==> src/rtl/glb_pkg.sv <==
// Shared types and sizing helpers for the global-buffer data loader and its controller.
package glb_pkg;

  typedef enum logic [1:0] {
    IDLE,
    FETCH,
    WAIT_FREE
  } ld_state_e;

  localparam int CH_W = 8;

  function automatic int calc_nb(input int bufw, input int bufh);
    return bufw * bufh;
  endfunction

  function automatic int calc_blk_per_ch(input int ih, input int bufh);
    return ih / bufh;
  endfunction

  function automatic int calc_cnt_w(input int nb);
    return $clog2(nb) + 1;
  endfunction

  function automatic int calc_blk_w(input int ih, input int bufh);
    return CH_W + $clog2(ih / bufh);
  endfunction

endpackage

==> src/rtl/glb_addr_gen.sv <==
// Read-address generator: base + blk*NB + issued, where issued advances on each accepted request.
module glb_addr_gen
  import glb_pkg::*;
#(
  parameter int AW = 32,
  parameter int NB = 128,
  parameter int CW = 8,
  parameter int BW = 11
) (
  input  logic          clk,
  input  logic          rst_n,
  input  logic          en,
  input  logic          base_we,
  input  logic [AW-1:0] base_in,
  input  logic          start,
  input  logic          grant,
  input  logic          blk_next,
  input  logic          resume,
  output logic [CW-1:0] issued,
  output logic [BW-1:0] blk,
  output logic [AW-1:0] addr
);

  logic [AW-1:0] base;

  always_ff @(posedge clk) begin
    if (!rst_n) begin
      base   <= '0;
      blk    <= '0;
      issued <= '0;
    end else if (en) begin
      if (base_we) base <= base_in;
      if (start) begin
        blk    <= '0;
        issued <= '0;
      end else begin
        if (blk_next) blk <= blk + BW'(1);
        if (resume) issued <= '0;
        else if (grant) issued <= issued + CW'(1);
      end
    end
  end

  // Modulo-2^AW arithmetic: the map may straddle the top of the address space.
  assign addr = base + AW'(blk) * AW'(NB) + AW'(issued);

endmodule

==> src/rtl/glb_data_loader.sv <==
// Feature-map loader: streams ch_num maps from memory into the line buffer block by block.
module glb_data_loader
  import glb_pkg::*;
#(
  parameter int AW   = 32,
  parameter int DW   = 32,
  parameter int IW   = 32,
  parameter int IH   = 32,
  parameter int BUFW = 32,
  parameter int BUFH = 4
) (
  input  logic                    clk,
  input  logic                    rst_n,
  input  logic                    sys_ena,
  input  logic                    data_load,
  input  logic                    data_init_addr_en,
  input  logic [AW-1:0]           data_init_addr,
  input  logic [7:0]              ch_num,
  output logic                    mem_req,
  output logic [AW-1:0]           mem_addr,
  input  logic                    mem_gnt,
  input  logic                    mem_rvalid,
  input  logic [DW-1:0]           mem_rdata,
  output logic                    buf_we,
  output logic [$clog2(BUFH)-1:0] buf_wrow,
  output logic [$clog2(BUFW)-1:0] buf_wcol,
  output logic [DW-1:0]           buf_wdata,
  input  logic                    buf_free,
  output logic                    blkend,
  output logic                    mapend,
  output logic                    busy
);

  localparam int NB  = calc_nb(BUFW, BUFH);
  localparam int BPC = calc_blk_per_ch(IH, BUFH);
  localparam int CW  = calc_cnt_w(NB);
  localparam int BW  = calc_blk_w(IH, BUFH);
  localparam int RW  = $clog2(BUFH);
  localparam int LW  = $clog2(BUFW);
  localparam logic [CW-1:0] NB_C = CW'(NB);
  localparam logic [CW-1:0] IW_C = CW'(IW);

  ld_state_e       state, state_d;
  logic [CH_W-1:0] ch_lat, eff_ch;
  logic [CW-1:0]   wcnt, issued;
  logic [BW-1:0]   blk, last_blk;
  logic            start, grant, wr_fire, blk_done, is_last, resume;
  logic            we_q, blkend_q, mapend_q;

  assign eff_ch   = (ch_lat == '0) ? CH_W'(1) : ch_lat;
  assign last_blk = BW'(eff_ch) * BW'(BPC) - BW'(1);
  assign start    = (state == IDLE) && data_load;
  assign mem_req  = sys_ena && (state == FETCH) && (issued < NB_C);
  assign grant    = mem_req && mem_gnt;
  assign wr_fire  = (state == FETCH) && mem_rvalid;
  assign blk_done = wr_fire && (wcnt == NB_C - CW'(1));
  assign is_last  = (blk == last_blk);
  assign resume   = (state == WAIT_FREE) && buf_free;

  glb_addr_gen #(
    .AW(AW),
    .NB(NB),
    .CW(CW),
    .BW(BW)
  ) u_addr_gen (
    .clk     (clk),
    .rst_n   (rst_n),
    .en      (sys_ena),
    .base_we ((state == IDLE) && data_init_addr_en),
    .base_in (data_init_addr),
    .start   (start),
    .grant   (grant),
    .blk_next(blk_done && !is_last),
    .resume  (resume),
    .issued  (issued),
    .blk     (blk),
    .addr    (mem_addr)
  );

  always_comb begin
    state_d = state;
    unique case (state)
      IDLE:      if (data_load) state_d = FETCH;
      FETCH:     if (blk_done) state_d = is_last ? IDLE : WAIT_FREE;
      WAIT_FREE: if (buf_free) state_d = FETCH;
      default:   state_d = IDLE;
    endcase
  end

  always_ff @(posedge clk) begin
    if (!rst_n) state <= IDLE;
    else if (sys_ena) state <= state_d;
  end

  // Write side: one registered buffer write per returned word; wcnt splits into row/column.
  always_ff @(posedge clk) begin
    if (!rst_n) begin
      ch_lat    <= '0;
      wcnt      <= '0;
      we_q      <= 1'b0;
      blkend_q  <= 1'b0;
      mapend_q  <= 1'b0;
      buf_wrow  <= '0;
      buf_wcol  <= '0;
      buf_wdata <= '0;
    end else if (sys_ena) begin
      we_q     <= wr_fire;
      blkend_q <= blk_done;
      mapend_q <= blk_done && is_last;
      if (start) begin
        ch_lat <= ch_num;
        wcnt   <= '0;
      end else if (resume) begin
        wcnt <= '0;
      end else if (wr_fire) begin
        wcnt <= wcnt + CW'(1);
      end
      if (wr_fire) begin
        buf_wrow  <= RW'(wcnt / IW_C);
        buf_wcol  <= LW'(wcnt % IW_C);
        buf_wdata <= mem_rdata;
      end
    end
  end

  assign buf_we = we_q && sys_ena;
  assign blkend = blkend_q && sys_ena;
  assign mapend = mapend_q && sys_ena;
  assign busy   = (state != IDLE);

endmodule
==> config.mk <==
export PLATFORM = asap7
export DESIGN_NAME = glb_data_loader
export DESIGN_NICKNAME = d
export VERILOG_FILES = /design/src/rtl/glb_pkg.sv /design/src/rtl/glb_addr_gen.sv /design/src/rtl/glb_data_loader.sv
export SDC_FILE = /design/constraint.sdc
export NUM_CORES = 1
export LEC_CHECK = 0
export BUFFER_PORTS_ARGS = -buffer_cell BUFx3_ASAP7_75t_R
export CORE_MARGIN = 1
export CORE_UTILIZATION = 40
export CORNER = BC
export DETAILED_ROUTE_END_ITERATION = 10
export GPL_TIMING_DRIVEN = 0
export PLACE_DENSITY_LB_ADDON = 0.05
export RECOVER_POWER = 25
export SLEW_MARGIN = 40
export SYNTH_ARGS = -nofsm -noshare
export SYNTH_HDL_FRONTEND = slang
export SYNTH_HIERARCHICAL = 1
export SYNTH_MINIMUM_KEEP_SIZE = 0
export SYNTH_SLANG_ARGS = --single-unit
==> constraint.sdc <==
# times in ps, capacitances in fF
create_clock -name clk -period 390 [get_ports clk]
set_clock_uncertainty 20 [all_clocks]
set_input_delay 39 -clock clk [delete_from_list [all_inputs] [get_ports clk]]
set_output_delay 39 -clock clk [all_outputs]
set_load 1 [all_outputs]
==> metrics.md, run 1 <==
| Metric | Value |
|---|---|
| Antenna-violating nets left | `0` |
| CTS buffer count | `9` |
| Pwr Density | `7460 nW/µm²` |
| RSZ-0062 raised after global routing | `true` |
| Die area | `322 µm²` |
| Sink Count | `111` |
| Drt wl/cell | `1.82 µm` |
| Most frequent cells in the layout | `BUFx2, BUFx3, DFFHQNx1, INVx1, OA211x2` |
| Worst hold path type | `in -> reg` |
| Yosys warns | `33` |
| GRT Overall Usage | `0.0848` |
| Setup TNS | `-345 ps` |
| Synthesized Nets | `890` |
| Multi-input gate area | `61.0 µm²` |
| Die height | `17.9 µm` |
| DR pass1 iterations | `4` |
| Tmin final | `422 ps` |
| Worst Path Buf+Inv | `3` |
| WP data arrival | `363 ps` |
| CTS max path bufs | `2` |
| FF/Latch Area | `32.4 µm²` |
| Worst hold path depth | `4` |
| Num rows | `58` |
| Commonest non-fill, non-tap cell in the layout | `BUFx2` |
| Global route overflow | `0` |
| Via count | `7826` |
| Worst-Skew Late Latency | `54 ps` |
| Slowest cell delay on critical path | `47 ps` |
| Ratio of cells with drive above 1 in the final layout | `0.595` |
| Worst hold path startpoint | `sys_ena` |
| ANT cells | `0` |
| Worst Path Required | `331 ps` |
| Mapped Area | `102 µm²` |
| Starting Density | `0.408` |
| Fin nets | `1193` |
| Clock slew at reported path FFs | `29 ps` |
| Slowest stage cell on the critical path | `DFFHQNx1` |
| Maxcap violations | `0` |
| DRC viols | `0` |
| Status | `complete, but fails checks` |
| Mapped Avg Cell Area | `0.126 µm²` |
| CTS tree | `built` |
| Setup ws final | `-31.6 ps` |
| Flop-to-flop setup slack | `43 ps` |
| Core region area | `249 µm²` |
| Die X | `17.9 µm` |
| Largest net degree at the start of global routing | `23` |
| Worst reg-to-reg path cell count | `11` |
| Hpwl dp | `1690 µm` |
| Slew headroom | `0.787` |
| Non-Filler Instances | `1232` |
| Layout filler cell count | `1435` |
| RR Endpoint | `u_addr_gen/issued[6]` |
| Failing checks | `negative setup slack` |
| # H-tree levels | `3` |
| Clock Root Buffer | `BUFx4` |
| Synth Instances | `808` |
| Hold Path End | `state[1]` |
| Final count of hold timing violations | `0` |
| Slew Viols, Final | `0` |
| CP endpoint kind | `output pin` |
| Crit path launch type | `flop` |
| Synthesis-to-layout area growth | `29.1%` |
| Worst Path Class, Setup | `reg -> out` |
| First-pass GRT wire length | `3610 µm` |
| Worst slew pin tran | `68.2 ps` |
| CP top delay family | `compound AO/OA/AOI/OAI gates` |
| Gpl congestion | `0.559` |
| I/O pin count | `156` |
| Setup-failing EPs final | `20` |
| Leakage power | `93.9 nW` |
| Peak Freq | `2370 MHz` |
| Placed cells | `1077` |
| Core Util, Final | `0.527` |
| Reg-to-Reg Start | `state[0]` |
| Cell mode on critical path | `AO21x1` |
| Vias in the first global route | `7643` |
| Cells along the critical path | `XNOR2x2 > OR2x2 > INVx2 > FAx1 > OR3x1 > AO21x1 > AO221x2 > AO21x1 > AO21x1 > BUFx6f > OR4x1 > XOR2x2 > BUFx3` |
| Period Utilization, post-route | `1.08` |
| Initial DRC count | `155` |
| VDD IR-drop max | `0.00268 V` |
| Vias per cell | `6.35` |
| Total Wirelength | `2240 µm` |
| Port bufs | `153` |
| Crit-path max FO | `8` |
## worst register-to-register path, stage by stage (launching register included)
cell and delay (ps):
DFFHQNx1 56, INVx1 29, AND3x1 28, BUFx2 24, AND3x1 28, NOR2x1 13
OR4x1 31, OR2x2 22, OR2x2 22, OR3x1 30, XNOR2x2 24, AND2x2 14
## timing repair
action	CTS	global route
cloned	0	0
hold buffers	117	0
gates resized for setup	10	1
setup buffers	17	6
endpoints found under the setup margin	24	20
pin swaps	31	23
endpoints found under the hold margin	81	0
## through the flow
stage	total power [W]	hold WS [ps]	worst slack, ps	instance area [µm²]
2_1_floorplan	0.000637	15.2	11.6	102
3_3_place_gp	0.000699	16.3	-29.8	118
3_5_place_dp	0.000699	16.6	-30.5	118
4_1_cts	0.000987	1.34	-36.7	131
5_1_grt	0.00101	1.04	-44.6	131
6_report	0.000979	3.40	-31.6	131
## how the worst max path moves through the flow
stage | to | startpoint | slack [ps] | cells after the start
final | mem_addr[29] | u_addr_gen/issued[1] | -32 | 13
after global placement | mem_addr[29] | u_addr_gen/blk[0] | -30 | 10
after floorplan | mem_addr[24] | u_addr_gen/blk[0] | 12 | 9
after detailed placement | mem_addr[27] | u_addr_gen/blk[0] | -30 | 10
after global routing | mem_addr[29] | u_addr_gen/issued[1] | -45 | 13
after CTS | mem_addr[27] | u_addr_gen/issued[1] | -37 | 14
## state kept, by name, indices dropped and copies added (netlist names)
| name | flops |
|---|---|
| buf_wdata | 32 |
| we_q | 1 |
| buf_wrow | 2 |
| u_addr_gen/issued | 8 |
| wcnt | 8 |
| u_addr_gen/blk | 11 |
| u_addr_gen/base | 32 |
| ch_lat | 8 |
| blkend_q | 1 |
| mapend_q | 1 |
| buf_wcol | 5 |
| state | 2 |
## cell type report
cell class | count | share of cell area
Sequential cell | 111 | 0.247
Tap cell | 116 | 0.0258
Timing Repair Buffer | 293 | 0.179
Clock buffer | 9 | 0.00701
Inverter | 88 | 0.0295
Clock inverter | 7 | 0.0138
Buffer | 53 | 0.0322
Multi-Input combinational cell | 555 | 0.465
## power by group
part	total, W	switching [W]	internal (W)
registers	0.000466	0.0000167	0.000449
clock network	0.000268	0.000187	0.0000805
logic	0.000245	0.0000972	0.000147
total	0.000979	0.000301	0.000677
## per-layer routing
layer	global-route usage	share of wire	wire length, µm	vias up
M1	-	-	-	3314
M2	0.188	0.42	930	4160
M3	0.171	0.48	1060	296
M4	0.0387	0.088	198	56
M5	0.0157	0.021	46	0
M6	0	0	0	0
M7	0	0	0	-
(Power assumes the default switching activity.)
==> run 2: changes to the inputs <==
--- a/config.mk
+++ b/config.mk
@@ -5,7 +5,7 @@
 export SDC_FILE = /design/constraint.sdc
 export NUM_CORES = 1
 export LEC_CHECK = 0
-export BUFFER_PORTS_ARGS = -buffer_cell BUFx3_ASAP7_75t_R
+export BUFFER_PORTS_ARGS = -buffer_cell BUFx2_ASAP7_75t_R
 export CORE_MARGIN = 1
 export CORE_UTILIZATION = 40
 export CORNER = BC
==> metrics.md, run 2 (synthesis gave the netlist of run 1 again) <==
| Metric | Value |
|---|---|
| Slew Viols, Final | `0` |
| RSZ-0062 raised after global routing | `true` |
| Die height | `17.9 µm` |
| Largest regs | `buf_wdata x32, u_addr_gen/base x32, u_addr_gen/blk x11` |
| DRC viols | `0` |
| Clock slew at reported path FFs | `27 ps` |
| Worst hold path startpoint | `mem_rdata[0]` |
| Via count | `7777` |
| Worst-Skew Late Latency | `54 ps` |
| Worst reg-to-reg path cell count | `11` |
| Hold Path End | `buf_wdata[0]` |
| Status | `complete, but fails checks` |
| Crit path from | `u_addr_gen/issued[1]` |
| Num rows | `58` |
| Worst hold path depth | `3` |
| Maxcap violations | `0` |
| Pwr Density | `7400 nW/µm²` |
| M3 WL | `1030 µm` |
| Slew headroom | `0.773` |
| WP data arrival | `358 ps` |
| Gpl congestion | `0.556` |
| CTS max path bufs | `2` |
| CTS buffer count | `9` |
| Final count of hold timing violations | `0` |
| Synthesis-to-layout area growth | `27.2%` |
| CTS tree | `built` |
| Port bufs | `153` |
| DR pass1 iterations | `3` |
| Peak Freq | `2400 MHz` |
| Reg-to-Reg Start | `state[0]` |
| VDD IR-drop max | `0.00226 V` |
| Clock Root Buffer | `BUFx4` |
| Worst Path Class, Setup | `reg -> out` |
| Global route overflow | `0` |
| Worst Path Required | `331 ps` |
| Vias in the first global route | `7601` |
| ANT cells | `0` |
| Setup-failing EPs final | `19` |
| Total Wirelength | `2190 µm` |
| M4 wire len | `182 µm` |
| Commonest non-fill, non-tap cell in the layout | `BUFx2` |
| Drt wl/cell | `1.79 µm` |
| CP endpoint kind | `output pin` |
| Die area | `322 µm²` |
| I/O pin count | `156` |
| Final Power | `0.000955 W` |
| Vias per cell | `6.33` |
| Starting Density | `0.408` |
| Fin nets | `1190` |
| Post-route cell area | `129 µm²` |
| Ratio of cells with drive above 1 in the final layout | `0.594` |
| Crit-path max FO | `8` |
| RR Endpoint | `u_addr_gen/issued[6]` |
| Worst hold path type | `in -> reg` |
| First-pass GRT wire length | `3520 µm` |
| Antenna-violating nets left | `0` |
| DP Area | `116 µm²` |
| Hold_ws | `3.30 ps` |
| Flop-to-flop setup slack | `43 ps` |
| Worst slew pin tran | `72.6 ps` |
| Top sig layer | `M5` |
| Period Utilization, post-route | `1.07` |
| Sink Count | `111` |
| Most frequent cells in the layout | `BUFx2, DFFHQNx1, INVx1, OA211x2, NAND2x1` |
| WL M2 | `926 µm` |
| Largest net degree at the start of global routing | `22` |
| Leakage power | `91.4 nW` |
| Failing checks | `negative setup slack` |
| Crit path launch type | `flop` |
| GRT Overall Usage | `0.0827` |
| Die X | `17.9 µm` |
| Tmin final | `416 ps` |
| Core region area | `249 µm²` |
| Setup ws final | `-26.5 ps` |
| Initial DRC count | `164` |
| # H-tree levels | `3` |
| Setup TNS | `-271 ps` |
| Hpwl dp | `1680 µm` |
| Pre-CTS setup slack | `-30.8 ps` |
==> run 2: cell count changes in the layout (fill, tap and decap cells not counted) <==
cell / change
BUFx2: +94
BUFx3: -98
BUFx4f: +1
CKINVDCx10: -1
CKINVDCx6p67: -1
CKINVDCx8: +2
CKINVDCx9p33: -1
INVx6: +2
INVx8: -1
==> run 2: final cells by class <==
cell class	instances	area [µm²]
multi-input cells	555	61.0
plain buffers	53	4.23
well taps	116	3.38
clock inverters	7	1.43
clock buffers	9	0.919
repair buffers	290	21.9
fillers	1382	119
flip-flops and latches	111	32.4
inverters	88	3.86
==> run 2: what timing repair did <==
| item | in CTS | in global routing |
|---|---|---|
| hold buffers | 113 | 1 |
| setup endpoints to repair | 24 | 21 |
| cloned | 0 | 0 |
| pin swaps | 39 | 17 |
| setup buffers | 21 | 2 |
| endpoints found under the hold margin | 74 | 1 |
| resized for setup | 27 | 2 |
==> run 2: critical path: stages, from the launching register on <==
cell and delay [ps]:
DFFHQNx1 47, XNOR2x2 29, OR2x2 17, INVx2 6, FAx1 19, OR3x1 25, AO21x1 18, AO221x2 27
AO21x1 16, AO21x1 19, BUFx6f 17, OR4x1 26, XOR2x2 24, BUFx3 12
==> run 2: worst max path at each step <==
stage	slack [ps]	endpoint
after CTS	-34	mem_addr[27]
after floorplan	12	mem_addr[24]
after global placement	-30	mem_addr[27]
after global routing	-41	mem_addr[29]
final	-26	mem_addr[29]
after detailed placement	-31	mem_addr[27]
==> run 2: through the flow <==
stage	util	instances
global route	0.519	1229
detailed placement	0.467	1077
finish	0.519	1229
floorplan	-	808
global placement	0.467	1077
CTS	0.519	1227
==> run 2: metal layers <==
layer	GRT usage	up-vias
M1	-	3308
M2	0.188	4119
M3	0.164	288
M4	0.0314	62
M5	0.0212	0
M6	0	0
M7	0	-
==> run 2: where the power goes <==
group / total (W) / internal, W / switching (W)
sequential: 0.000466 / 0.000449 / 0.0000166
combinational: 0.000235 / 0.000139 / 0.0000958
clock: 0.000254 / 0.0000765 / 0.000177
total: 0.000955 / 0.000665 / 0.000290
